--- src/rtl/serial_decoder_pkg.sv ---
// Shared definitions for the serial link: FSM state encoding, line levels and
// frame-length helpers common to encoder and decoder.
package serial_decoder_pkg;

    typedef enum logic [2:0] {
        ST_IDLE    = 3'd0,
        ST_DATA    = 3'd1,
        ST_PARITY  = 3'd2,
        ST_STOP    = 3'd3,
        ST_RECOVER = 3'd4
    } state_e;

    localparam logic LINE_IDLE = 1'b1;
    localparam logic START_BIT = 1'b0;
    localparam logic STOP_BIT  = 1'b1;

    // Clock cycles occupied by one frame on the line: start + data + [parity] + stop.
    function automatic int frame_cycles(input int data_width, input bit parity_en);
        return data_width + 2 + (parity_en ? 1 : 0);
    endfunction

endpackage

--- src/rtl/serial_decoder_sipo.sv ---
// Serial-in parallel-out shift register used by the decoder to assemble the
// payload; bit order on the line is chosen by MSB_FIRST.
module shift_register_sipo #(
    parameter int DATA_WIDTH = 8,
    parameter bit MSB_FIRST  = 1'b1
) (
    input  logic                  clock,
    input  logic                  resetN,
    input  logic                  clear_i,
    input  logic                  shift_en_i,
    input  logic                  bit_i,
    output logic [DATA_WIDTH-1:0] data_o
);

    logic [DATA_WIDTH-1:0] data_q;

    // Shift the new bit in at the LSB end (MSB first on the line) or the MSB end.
    always_ff @(posedge clock or negedge resetN) begin
        if (!resetN) begin
            data_q <= '0;
        end else if (clear_i) begin
            data_q <= '0;
        end else if (shift_en_i) begin
            if (MSB_FIRST) data_q <= {data_q[DATA_WIDTH-2:0], bit_i};
            else           data_q <= {bit_i, data_q[DATA_WIDTH-1:1]};
        end
    end

    assign data_o = data_q;

endmodule

--- src/rtl/serial_decoder.sv ---
// Receive side of the serial link: one sample per clock, start-bit detect,
// deserialise DATA_WIDTH bits, optional even parity, stop-bit check.
// resetN asserts asynchronously; its release is expected to be synchronised
// to clock upstream.
module serial_decoder
    import serial_decoder_pkg::*;
#(
    parameter int DATA_WIDTH = 8,
    parameter bit PARITY_EN  = 1'b1,
    parameter bit MSB_FIRST  = 1'b1
) (
    input  logic                  clock,
    input  logic                  resetN,
    input  logic                  serialIn,
    output logic [DATA_WIDTH-1:0] parallelOut,
    output logic                  dataValid,
    output logic                  parityError,
    output logic                  frameError,
    output logic                  busy
);

    localparam int              CNT_W    = (DATA_WIDTH > 1) ? $clog2(DATA_WIDTH) : 1;
    localparam logic [CNT_W-1:0] CNT_LAST = CNT_W'(DATA_WIDTH - 1);

    state_e                state_q, state_d;
    logic [CNT_W-1:0]      count_q, count_d;
    logic                  par_acc_q, par_acc_d;   // running XOR of data bits
    logic                  par_err_q, par_err_d;   // parity verdict for current frame
    logic [DATA_WIDTH-1:0] word_q, word_d;
    logic                  valid_q, valid_d;
    logic                  perr_q, perr_d;
    logic                  ferr_q, ferr_d;
    logic                  shift_en;
    logic                  sr_clear;
    logic [DATA_WIDTH-1:0] sr_data;

    shift_register_sipo #(
        .DATA_WIDTH (DATA_WIDTH),
        .MSB_FIRST  (MSB_FIRST)
    ) u_sipo (
        .clock      (clock),
        .resetN     (resetN),
        .clear_i    (sr_clear),
        .shift_en_i (shift_en),
        .bit_i      (serialIn),
        .data_o     (sr_data)
    );

    // State register.
    always_ff @(posedge clock or negedge resetN) begin
        if (!resetN) state_q <= ST_IDLE;
        else         state_q <= state_d;
    end

    // Next-state logic; RECOVER keeps a stuck-low line from looking like starts.
    always_comb begin
        state_d = state_q;
        case (state_q)
            ST_IDLE:    if (serialIn == START_BIT) state_d = ST_DATA;
            ST_DATA:    if (count_q == CNT_LAST)   state_d = PARITY_EN ? ST_PARITY : ST_STOP;
            ST_PARITY:  state_d = ST_STOP;
            ST_STOP:    state_d = (serialIn == STOP_BIT) ? ST_IDLE : ST_RECOVER;
            ST_RECOVER: if (serialIn == LINE_IDLE) state_d = ST_IDLE;
            default:    state_d = ST_IDLE;
        endcase
    end

    // Per-state actions: counter, parity, shift control and next output values.
    always_comb begin
        count_d   = count_q;
        par_acc_d = par_acc_q;
        par_err_d = par_err_q;
        word_d    = word_q;
        valid_d   = 1'b0;
        perr_d    = 1'b0;
        ferr_d    = 1'b0;
        shift_en  = 1'b0;
        sr_clear  = 1'b0;
        case (state_q)
            ST_IDLE: begin
                if (serialIn == START_BIT) begin
                    count_d   = '0;
                    par_acc_d = 1'b0;
                    par_err_d = 1'b0;
                    sr_clear  = 1'b1;
                end
            end
            ST_DATA: begin
                shift_en  = 1'b1;
                par_acc_d = par_acc_q ^ serialIn;
                if (count_q != CNT_LAST) count_d = count_q + CNT_W'(1);
            end
            ST_PARITY: begin
                par_err_d = par_acc_q ^ serialIn;
            end
            ST_STOP: begin
                // A bad stop bit outranks a parity mismatch.
                if (serialIn != STOP_BIT) begin
                    ferr_d = 1'b1;
                end else if (par_err_q) begin
                    perr_d = 1'b1;
                end else begin
                    valid_d = 1'b1;
                    word_d  = sr_data;
                end
            end
            default: ;
        endcase
    end

    // Datapath and output registers.
    always_ff @(posedge clock or negedge resetN) begin
        if (!resetN) begin
            count_q   <= '0;
            par_acc_q <= 1'b0;
            par_err_q <= 1'b0;
            word_q    <= '0;
            valid_q   <= 1'b0;
            perr_q    <= 1'b0;
            ferr_q    <= 1'b0;
        end else begin
            count_q   <= count_d;
            par_acc_q <= par_acc_d;
            par_err_q <= par_err_d;
            word_q    <= word_d;
            valid_q   <= valid_d;
            perr_q    <= perr_d;
            ferr_q    <= ferr_d;
        end
    end

    assign parallelOut = word_q;
    assign dataValid   = valid_q;
    assign parityError = perr_q;
    assign frameError  = ferr_q;
    assign busy        = (state_q != ST_IDLE);

endmodule

--- config.mk ---
export PLATFORM = ihp-sg13g2
export DESIGN_NAME = serial_decoder
export DESIGN_NICKNAME = d
export VERILOG_FILES = /design/src/rtl/serial_decoder_pkg.sv /design/src/rtl/serial_decoder_sipo.sv /design/src/rtl/serial_decoder.sv
export SDC_FILE = /design/constraint.sdc
export NUM_CORES = 1
export LEC_CHECK = 0
export CAP_MARGIN = 20
export CORE_MARGIN = 22
export CORE_UTILIZATION = 35
export CTS_CLUSTER_SIZE = 5
export DETAILED_ROUTE_END_ITERATION = 7
export DONT_BUFFER_PORTS = 1
export SLEW_MARGIN = 10
export SYNTH_ARGS = -nofsm -noshare
export SYNTH_HDL_FRONTEND = slang
export SYNTH_SLANG_ARGS = --single-unit
--- constraint.sdc ---
create_clock -name clock -period 1.25 [get_ports clock]
set_input_delay 0.125 -clock clock [delete_from_list [all_inputs] [get_ports clock]]
set_output_delay 0.125 -clock clock [all_outputs]
set_load 0.05 [all_outputs]
--- ihp-sg13g2_excerpts/config.mk ---
# Some lines of ihp-sg13g2/config.mk
# The design's config.mk overrides what is set with ?=.
export DONT_USE_CELLS += \
sg13g2_lgcp_1 \
sg13g2_sighold \
sg13g2_slgcp_1 \
sg13g2_dfrbp_2
export IO_PLACER_V ?= Metal2
export IO_PLACER_H ?= Metal3
export CORE_MARGIN ?= 17.5
export PLACE_DENSITY ?= 0.65
export MIN_ROUTING_LAYER    ?= Metal2
export MAX_ROUTING_LAYER    ?= Metal5
--- ihp-sg13g2_excerpts/tech.lef ---
# Some lines of ihp-sg13g2/lef/sg13g2_tech.lef
LAYER Metal2
  TYPE ROUTING ;
  DIRECTION VERTICAL ;
  PITCH 0.48 ;
  WIDTH 0.20 ;
END Metal2
LAYER Metal3
  TYPE ROUTING ;
  DIRECTION HORIZONTAL ;
  PITCH 0.42 ;
  WIDTH 0.20 ;
END Metal3
LAYER Metal4
  TYPE ROUTING ;
  DIRECTION VERTICAL ;
  PITCH 0.48 ;
  WIDTH 0.20 ;
END Metal4
LAYER Metal5
  TYPE ROUTING ;
  DIRECTION HORIZONTAL ;
  PITCH 0.42 ;
  WIDTH 0.20 ;
END Metal5
# Some lines of ihp-sg13g2/lef/sg13g2_stdcell.lef
SITE CoreSite
  CLASS CORE ;
  SIZE 0.48 BY 3.78 ;
END CoreSite
--- ihp-sg13g2_excerpts/setRC.tcl ---
# Some lines of ihp-sg13g2/setRC.tcl
# Resistance in kohm and capacitance in pF, per um of wire. Final timing uses extracted values instead.
set_layer_rc -layer Metal2 -resistance 2.53519E-03 -capacitance 1.69121E-04
set_layer_rc -layer Metal3 -resistance 1.54329E-03 -capacitance 1.82832E-04
set_layer_rc -layer Metal4 -resistance 6.31424E-04 -capacitance 1.66454E-04
set_layer_rc -layer Metal5 -resistance 6.84051E-04 -capacitance 8.57431E-05
set_wire_rc -signal -resistance 2.07259E-03 -capacitance 1.73072E-04
set_wire_rc -clock -resistance 2.48603E-03 -capacitance 1.44812E-04
--- ihp-sg13g2_excerpts/cells.lib ---
/* Excerpt of the cell library that the flow read, with its values unchanged. Cells: for some kinds
   of gate, the type with the most total area after synthesis of the first run. It also covers part
   of the worst setup path after synthesis of the first run. Delay tables are given for some arcs of
   that path, cut to the rows and columns near its slews and loads. Everything else is left out. */
/* ihp-sg13g2/lib/sg13g2_stdcell_typ_1p20V_25C.lib */
library (sg13g2_stdcell_typ_1p20V_25C) {
  delay_model : table_lookup;
  capacitive_load_unit (1,pf);
  leakage_power_unit : "1pW";
  time_unit : "1ns";
  voltage_unit : "1V";
  nom_temperature : 25;
  nom_voltage : 1.2;
  operating_conditions (sg13g2_stdcell_typ_1p20V_25C) {
    process : 1;
    temperature : 25;
    voltage : 1.2;
  }
  lu_table_template (TIMING_DELAY_7x7ds1) {
    variable_1 : input_net_transition;
    variable_2 : total_output_net_capacitance;
  }
  cell (sg13g2_buf_2) {
    area : 9.072;
    pin (X) {
      direction : "output";
      function : "A";
      timing () {
        related_pin : "A";
        timing_sense : positive_unate;
        timing_type : combinational;
        cell_rise (TIMING_DELAY_7x7ds1) {
          index_1 ("0.0186, 0.0966");
          index_2 ("0.001, 0.0468, 0.078");
          values ( \
            "0.0560683, 0.126202, 0.169967", \
            "0.0935084, 0.164723, 0.20844" \
          );
        }
      }
    }
    pin (A) {
      direction : "input";
      capacitance : 0.00261926;
      rise_capacitance : 0.002663;
      fall_capacitance : 0.00257552;
    }
  }
  cell (sg13g2_dfrbpq_1) {
    area : 48.9888;
    cell_leakage_power : 510.516;
    pin (Q) {
      direction : "output";
      function : "IQ";
      timing () {
        related_pin : "CLK";
        timing_sense : non_unate;
        timing_type : rising_edge;
        cell_fall (TIMING_DELAY_7x7ds1) {
          index_1 ("0.0186, 0.0966, 0.174");
          index_2 ("0.001, 0.0234, 0.039");
          values ( \
            "0.154285, 0.209118, 0.243731", \
            "0.191894, 0.246853, 0.281603", \
            "0.217177, 0.272107, 0.306819" \
          );
        }
      }
    }
    pin (CLK) {
      direction : "input";
      capacitance : 0.00276968;
      rise_capacitance : 0.00296935;
      fall_capacitance : 0.00253673;
    }
    pin (D) {
      direction : "input";
      capacitance : 0.00141962;
      rise_capacitance : 0.00140953;
      fall_capacitance : 0.00142972;
    }
    pin (RESET_B) {
      direction : "input";
      capacitance : 0.00508666;
      rise_capacitance : 0.00509659;
      fall_capacitance : 0.00507838;
    }
    ff (IQ,IQN) {
      clear : "RESET_B'";
      clocked_on : "CLK";
      next_state : "D";
    }
  }
  cell (sg13g2_mux2_1) {
    area : 18.144;
    cell_leakage_power : 246.339;
    pin (X) {
      direction : "output";
      function : "(!S*A0)+(S*A1)";
    }
    pin (A0) {
      direction : "input";
      capacitance : 0.00278055;
      rise_capacitance : 0.00282301;
      fall_capacitance : 0.00273808;
    }
    pin (A1) {
      direction : "input";
      capacitance : 0.00288461;
      rise_capacitance : 0.0029269;
      fall_capacitance : 0.00284232;
    }
    pin (S) {
      direction : "input";
      capacitance : 0.00505031;
      rise_capacitance : 0.00509659;
      fall_capacitance : 0.00500403;
    }
  }
  cell (sg13g2_nand2_1) {
    area : 7.2576;
    pin (Y) {
      direction : "output";
      function : "!(A*B)";
      timing () {
        related_pin : "B";
        timing_sense : negative_unate;
        timing_type : combinational;
        cell_fall (TIMING_DELAY_7x7ds1) {
          index_1 ("0.0186, 0.0966");
          index_2 ("0.039, 0.0648");
          values ( \
            "0.191859, 0.297118", \
            "0.229528, 0.335047" \
          );
        }
      }
    }
    pin (A) {
      direction : "input";
      capacitance : 0.00288593;
      rise_capacitance : 0.00292764;
      fall_capacitance : 0.00284422;
    }
    pin (B) {
      direction : "input";
      capacitance : 0.00297812;
      rise_capacitance : 0.00309603;
      fall_capacitance : 0.0028602;
    }
  }
  cell (sg13g2_nand3_1) {
    area : 9.072;
    cell_leakage_power : 87.1848;
    pin (Y) {
      direction : "output";
      function : "!(A*B*C)";
    }
    pin (A) {
      direction : "input";
      capacitance : 0.00287977;
      rise_capacitance : 0.00291574;
      fall_capacitance : 0.0028438;
    }
    pin (B) {
      direction : "input";
      capacitance : 0.00300949;
      rise_capacitance : 0.00311491;
      fall_capacitance : 0.00290407;
    }
    pin (C) {
      direction : "input";
      capacitance : 0.00297917;
      rise_capacitance : 0.00310025;
      fall_capacitance : 0.00285809;
    }
  }
  cell (sg13g2_nor2_2) {
    area : 10.8864;
    pin (Y) {
      direction : "output";
      function : "!(A+B)";
      timing () {
        related_pin : "A";
        timing_sense : negative_unate;
        timing_type : combinational;
        cell_rise (TIMING_DELAY_7x7ds1) {
          index_1 ("0.0186, 0.0966, 0.174, 0.3294");
          index_2 ("0.001, 0.0234");
          values ( \
            "0.0393946, 0.106203", \
            "0.0627281, 0.136898", \
            "0.0745904, 0.16073", \
            "0.0886413, 0.198483" \
          );
        }
      }
    }
    pin (A) {
      direction : "input";
      capacitance : 0.00580332;
      rise_capacitance : 0.0057576;
      fall_capacitance : 0.00584904;
    }
    pin (B) {
      direction : "input";
      capacitance : 0.00560432;
      rise_capacitance : 0.00575112;
      fall_capacitance : 0.00545751;
    }
  }
  cell (sg13g2_o21ai_1) {
    area : 9.072;
    cell_leakage_power : 126.64;
    pin (Y) {
      direction : "output";
      function : "!((A1+A2)*B1)";
    }
    pin (A1) {
      direction : "input";
      capacitance : 0.00337155;
      rise_capacitance : 0.00346418;
      fall_capacitance : 0.00327892;
    }
    pin (A2) {
      direction : "input";
      capacitance : 0.0033406;
      rise_capacitance : 0.00352754;
      fall_capacitance : 0.00315366;
    }
    pin (B1) {
      direction : "input";
      capacitance : 0.00320963;
      rise_capacitance : 0.00329962;
      fall_capacitance : 0.00311964;
    }
  }
}
Yosys cells after proc, flatten, opt, wreduce, memory -nomap -nowiden
Index checks and enable logic that the tools add are counted.
- add/sub/neg operators: 1
- equal/unequal tests: 10
- multiplexer cells: 23
- bitwise gates (word level): 2
- reduce and logical (&&, ||, !) cells: 10
- operators by type and width (cell ; count):
    3-bit two-way mux ; 6
    8-bit two-way mux ; 2
    3-bit one-hot mux with 5 select lines ; 1
    1-bit two-way mux ; 11
    3-bit AND reduction ; 3
    2-bit inequality test, second input constant ; 4
    3-bit by 2-bit equality test with 1-bit output, second input constant ; 2
    3-bit equality test, second input constant ; 2
    3-bit one-hot mux with 2 select lines ; 1
    2-bit nonzero test ; 3
    1-bit one-hot mux with 2 select lines ; 2
    2-bit AND reduction ; 2
    3-bit by 1-bit adder with 3-bit output, second input constant ; 1
    3-bit by 1-bit equality test with 1-bit output, second input constant ; 1
    3-bit zero test ; 1
    3-bit inequality test, second input constant ; 1
    3-bit nonzero test ; 1
    1-bit NOT ; 1
    1-bit bitwise XOR ; 1
- register bits after elaboration: 27
- input port bits: 3
- output and inout bits: 12
- word-level logic and storage cells: 55

Depth between registers and ports, before layout
Gate-level depths: netlist of the first run.
- depth in word-level cells: 4
- depth in mapped cells: 5

Hierarchy
Synthesis of the first run repeated with hierarchy kept, for this count alone.
- cell total of the unflattened synthesis: 114
- area total of the unflattened synthesis: 2235.3 µm²
- modules (own cells, without submodules) (module ; times used ; cells each ; area each (µm²) ; seq. area each (µm²)):
    serial_decoder ; 1 ; 81 ; 1616.6 ; 930.8
    shift_register_sipo ; 1 ; 33 ; 618.7 ; 391.9

Worst setup path before layout of the first run
No wires, ideal clock.
- path kind: register to output
- start: reg state_q[1]
- end: out busy
- arrival: 0.718 ns
- path slack: 0.407 ns
- cell stages (with the launch flop): 4
- buffers on the path: 1
- cells stage by stage: dfrbpq_1 nor2_2 buf_2 nand2_1
- word-level cells in the longest chain between the ends: 1
- ends and longest elaborated chain (item ; RTL line ; source):
    from (decl) ; serial_decoder.sv:25 ; state_e state_q, state_d;
    from (signal assigned) ; serial_decoder.sv:52 ; else state_q <= state_d;
    3-bit nonzero test ; serial_decoder.sv:136 ; assign busy = (state_q != ST_IDLE);
    to (decl) ; serial_decoder.sv:19 ; output logic busy
No other way between the ends.

Worst setup path in the final report of the first run
- start: reg state_q[2]
- end: out busy
Same word-level chain as after synthesis.

Cells and area after synthesis of the first run, for the excerpt's cell types
- instances and area (cell ; count ; area of all instances (µm²)):
    dfrbpq_1 ; 27 ; 1322.7
    mux2_1 ; 8 ; 145.2
    o21ai_1 ; 15 ; 136.1
    nand3_1 ; 10 ; 90.7
    nor2_2 ; 2 ; 21.8
    buf_2 ; 1 ; 9.1
    nand2_1 ; 1 ; 7.3
    types not in the excerpt (19) ; 47 ; 471.7
    total ; 111 ; 2204.5

Cell delays on the worst setup path before layout of the first run
No wires, ideal clock.
- path kind: register to output
- clock arrival at the launching flip-flop: 0.0000 ns
- arc by arc (cell ; timing arc ; edge in and out ; input slew (ns) ; load (pF) ; cell delay (ns)):
    dfrbpq_1 ; CLK->Q ; rise->fall ; 0.0000 ; 0.0298 ; 0.2143
    nor2_2 ; A->Y ; fall->rise ; 0.0977 ; 0.0143 ; 0.1070
    buf_2 ; A->X ; rise->rise ; 0.0819 ; 0.0310 ; 0.1329
    nand2_1 ; B->Y ; rise->fall ; 0.0746 ; 0.0500 ; 0.2638
- arrival: 0.7180 ns
- data required time: 1.1250 ns
- path slack: 0.4070 ns

==> flow_summary.yaml, run 1 <==
detailed_routing:
  ant_nets: 0
  dr.first_iter.drc_count: 26
  remaining_drc_errors: 0
  drt-total-wl_um: 3079
  wl_metal4_um: 23
  via_per_inst: 6.425
  vias: 771
  wire_per_inst_um: 25.66
  wl_metal3_um: 1423
  dr.pass1.iters: 4
  drt-metal2-wl_um: 1632
final_layout:
  layout_common_cells: "dfrbpq_1 (27), o21ai_1 (15), inv_1 (12)"
  syn_to_final_growth_pct: 3.210
  fillers: 366
  diodes: 0
  fin_nets: 124
  drive_gt1_share_pct: 9.167
  final_common_cell: "dfrbpq_1"
die:
  num_io_pins: 15
  die_w_um: 123.4
  die_area_mm2: 0.01522
  rows: 20
  die_h_um: 123.4
  core-area_mm2: 0.005988
  nWellTaps: 0
  initial_utilization_pct: 36.82
logic_synthesis:
  syn_nets: 114
  syn_area_per_cell_um2: 19.86
  ys_ff_latch: 27
  syn_inst: 111
  ys_warn_count: 1
  synth_area_leaders: "dfrbpq_1 (60%), mux2_1 (6.6%), o21ai_1 (6.2%)"
  synth_top_area_share_pct: 60.00
  syn_area_mm2: 0.002204
  ys_seq_area_share_pct: 60.00
  synth.largest_area_cell: "dfrbpq_1"
  yosysUniqueCellTypes: 26
clocking:
  cts_tree: "built"
  cts_num_sinks: 27
  cts_buffers: 5
  cts_resized: 0
  hold_buffers: 1
  clock_latency_ns: 0.19
  clk_pin_slew_ns: 0.05
  clock_path_buffers: 2
  clockRootBuffer: "buf_4"
  postCtsSetupBuffers: 0
  cts_htree_levels: 2
sta:
  hold_viol_final: 0
  fmax_ghz: 0.9309
  layout_setup_ws_ns: 0.1757
  min_period_ns: 1.074
  relSlewSlack_pct: 89.76
  setup_violations: 0
  fanout_violations: 0
  slew_viol_final: 0
  tightest_slew_ns: 0.2567
  setup_tns_ns: 0
  rsz0062_at_grt: "no"
  post-route-period-util_pct: 85.94
  clock_skew_ns: 0.004652
hold_path:
  hold_path_class: "in2async"
job:
  max_cap_violations: 0
worst_setup_path:
  cp_common_cell: "buf_1"
  slowest_stage: "dfrbpq_1"
  crit_fanout: 8
  crit_chain: "buf_1, nor2_2, nand2_1, buf_1"
  path_class: "reg2out"
  critPathLaunchType: "flip-flop"
  cpLargestDelayFamily: "buffers and inverters"
  critPathBufInv: 2
  required_ns: 1.12
  end_kind: "primary output"
  slowest_delay_ns: 0.19
  cp.arrival_ns: 0.95
power_and_ir_drop:
  vdd_drop_max_mv: 6.316
  p_per_area_mw_per_mm2: 1305
  power_leakage_nw: 242.4
grt:
  grt_usage_pct: 3.012
  antenna_found_initial: 0
  grt_max_degree: 28
  grt_overflow: 0
  grt_first_pass_wirelength_um: 5047
  grt_pass1_vias: 832
placement:
  portBuffers: 0
  hpwl_um: 2203
  place_congestion: 0.4845
  post-place-ws_ns: 0.2571
status:
  status: "completed"
-- area by class of cell --
cell class              count  area [um2]  area share (%)
multi-input cells          67       704.0           30.94
clock inverters             1       5.443          0.2392
clock buffers               5       72.58           3.190
inverters                  12       78.02           3.429
flip-flops and latches     27        1323           58.13
repair buffers              8       92.53           4.067
-- cell usage after synthesis --
cell type  instances
nor2_1             5
nor4_2             1
a21oi_1            7
and2_1             3
or2_1              2
dfrbpq_1          27
buf_4              1
buf_8              1
nor3_1             2
a22oi_1            1
nand2b_1           1
nand2_1            1
and3_1             1
inv_8              1
nand3_1           10
o21ai_1           15
nor2b_1            5
buf_16             1
nand2_2            1
inv_1             11
buf_1              1
xor2_1             1
mux2_1             8
nor2_2             2
a221oi_1           1
buf_2              1
-- metal layers --
metal   share of wire [%]  GRT usage (%)
Metal3                 46          5.077
Metal5                  0              0
Metal2                 53          7.224
Metal4               0.75              0
-- per-stage QoR --
stage	util, %	cells	power [W]	hold WS, ns	instance area, um2
after floorplan	-	111	0.002495	0.2220	2205
after global placement	36.15	112	0.002650	0.1873	2165
after detailed placement	36.15	112	0.002673	0.1877	2165
after CTS	37.73	119	0.002995	0.007240	2259
after global routing	38.00	120	0.003131	0.01305	2275
final	38.00	120	0.002970	0.02514	2275
-- kinds of logic after synthesis --
kind of cell	after synthesis	synth area share, %
DFF	27	60.00
buffers and inverters	17	8.066
and+or+nand+nor	34	14.49
xor gates and xnor gates	1	0.6584
muxes	8	6.584
AOI/OAI and AO/OA	24	10.20
-- path summary, 6_finish.rpt --
path | cells past startpoint | start | endpoint | slack [ns]
max in group asynchronous | 0 | resetN | u_sipo.data_o[3] | 1.19
min in group clock | 2 | serialIn | count_q[2] | 0.08
worst min-delay path | 0 | resetN | par_acc_q | 0.03
worst min register to register | 2 | u_sipo.data_o[0] | u_sipo.data_o[0] | 0.30
worst max register to register | 5 | state_q[2] | u_sipo.data_o[2] | 0.24
worst max-delay path | 4 | state_q[2] | busy | 0.18
-- state kept, by name, indices dropped and copies added, names as in the netlist --
| name | count |
|---|---|
| count_q | 3 |
| dataValid | 1 |
| frameError | 1 |
| par_acc_q | 1 |
| par_err_q | 1 |
| parallelOut | 8 |
| parityError | 1 |
| state_q | 3 |
| u_sipo.data_o | 8 |
-- where the power goes --
| part | internal (W) | total, W | switching [W] |
|---|---|---|---|
| clock | 0.000150 | 0.000323 | 0.000173 |
| sequential | 0.00164 | 0.00199 | 0.000351 |
| combinational | 0.000278 | 0.000656 | 0.000378 |
Power figures use the tool's default switching activity.
==> run 2: changes to the inputs <==
- clock period: 1.25 -> 1.3 ns (I/O delays scaled with it)
==> flow_summary.yaml, run 2 (synthesis results as in run 1) <==
worst_setup_path:
  r2r_start: "state_q[2]"
  crit_chain: "buf_1, nor2_2, nand2_1, buf_1"
  r2r_end: "u_sipo.data_o[2]"
  end_kind: "primary output"
  r2r_cells: 5
  critPathBufInv: 2
  cp.arrival_ns: 0.97
  cp_common_cell: "buf_1"
  slowest_stage: "dfrbpq_1"
  crit_fanout: 8
  rrSetupSlack_ns: 0.24
  cpLargestDelayFamily: "buffers and inverters"
  critPathLaunchType: "flip-flop"
  slowest_delay_ns: 0.19
  required_ns: 1.17
  path_class: "reg2out"
  crit_cells: 4
die:
  nWellTaps: 0
  rows: 20
  initial_utilization_pct: 36.82
  num_io_pins: 15
  die_h_um: 123.4
  core-area_mm2: 0.005988
  die_area_mm2: 0.01522
  die_w_um: 123.4
detailed_routing:
  wl_metal3_um: 1497
  vias: 775
  drt-total-wl_um: 3202
  via_per_inst: 6.513
  ant_nets: 0
  drt-metal2-wl_um: 1662
  wire_per_inst_um: 26.91
  remaining_drc_errors: 0
  dr.first_iter.drc_count: 40
  wl_metal4_um: 43
  dr.pass1.iters: 4
sta:
  holdWs_ns: 0.01602
  slew_viol_final: 0
  setup_violations: 0
  fmax_ghz: 0.9084
  min_period_ns: 1.101
  relSlewSlack_pct: 89.67
  rsz0062_at_grt: "no"
  clock_skew_ns: 0.004314
  post-route-period-util_pct: 84.68
  hold_viol_final: 0
  fanout_violations: 0
  setup_tns_ns: 0
  tightest_slew_ns: 0.2590
power_and_ir_drop:
  power_leakage_nw: 243.2
  vdd_drop_max_mv: 6.710
  p_per_area_mw_per_mm2: 1268
final_layout:
  fin_nets: 123
  diodes: 0
  fin_area_mm2: 0.002250
  layout_common_cells: "dfrbpq_1 (27), o21ai_1 (15), inv_1 (12)"
  multiInputGateArea_um2: 704.0
  drive_gt1_share_pct: 9.244
  seqCellArea_mm2: 0.001323
  final_common_cell: "dfrbpq_1"
  syn_to_final_growth_pct: 2.058
  fillers: 375
hold_path:
  hp-start: "serialIn"
  hold_path_class: "in2reg"
  hold_path_depth: 2
  hold_end: "parityError"
placement:
  hpwl_um: 2273
  portBuffers: 0
  place_congestion: 0.4841
  post_dp_cell_area_mm2: 0.002156
clocking:
  cts_num_sinks: 27
  clk_pin_slew_ns: 0.05
  clock_path_buffers: 2
  cts_tree: "built"
  cts_buffers: 5
  clock_latency_ns: 0.19
  cts_resized: 0
  clockRootBuffer: "buf_4"
  cts_htree_levels: 2
grt:
  antenna_found_initial: 0
  grt_first_pass_wirelength_um: 5227
  grt_max_degree: 28
  grt_overflow: 0
  grt_usage_pct: 3.071
  grt_pass1_vias: 830
job:
  max_cap_violations: 0
status:
  status: "completed"
run 2: cell count changes in the layout (fill, tap and decap cells not counted):
| cell | delta |
|---|---|
| buf_4 | +1 |
| buf_8 | -1 |
| dlygate4sd3_1 | -1 |
run 2: worst max path at each step:
stage	from	endpoint	slack, ns
5_1_grt	state_q[2]	busy	0.14
3_3_place_gp	state_q[2]	u_sipo.data_o[2]	0.29
2_1_floorplan	state_q[1]	busy	0.45
3_5_place_dp	state_q[2]	u_sipo.data_o[2]	0.26
4_1_cts	state_q[2]	busy	0.18
6_report	state_q[2]	busy	0.20
run 2: worst reg2reg max path: cells and delay by family, from the launching register on:
kind	cells	stage delay (ns)
AO/OA/AOI/OAI	1	0.06
buffers and inverters	2	0.35
AND/OR/NAND/NOR	2	0.31
flip-flops	1	0.19
run 2: final cells by class:
cell class,count,area share [%]
Timing Repair Buffer,7,2.984
Inverter,12,3.468
Multi-Input combinational cell,67,31.29
Clock inverter,1,0.2419
Clock buffer,5,3.226
Sequential cell,27,58.79
run 2: repair_timing:
| item | 4_1_cts | 5_1_grt |
|---|---|---|
| hold buffers | 1 | 0 |
| hold endpoints to repair | 2 | 0 |
| setup buffers | 0 | 0 |
run 2: per-stage QoR:
step	setup slack (ns)	util, %	instances	power [W]
final	0.1991	37.58	119	0.002853
after global routing	0.1357	37.58	119	0.003005
after CTS	0.1753	37.58	119	0.002874
after detailed placement	0.2606	36.00	112	0.002569
after global placement	0.2861	36.00	112	0.002542
after floorplan	0.4520	-	111	0.002399
run 2: metal layers:
layer   vias up  share of wire, %  global-route usage, %
Metal1      410                 -                      -
Metal3        8                47                  5.307
Metal2      357                52                  7.193
Metal5        -                 0                      0
Metal4        0               1.3                      0
run 2: where the power goes:
part	internal [W]	switching (W)	total, W
sequential	0.00158	0.000337	0.00191
clock	0.000144	0.000164	0.000308
combinational	0.000261	0.000371	0.000632
total	0.00198	0.000871	0.00285
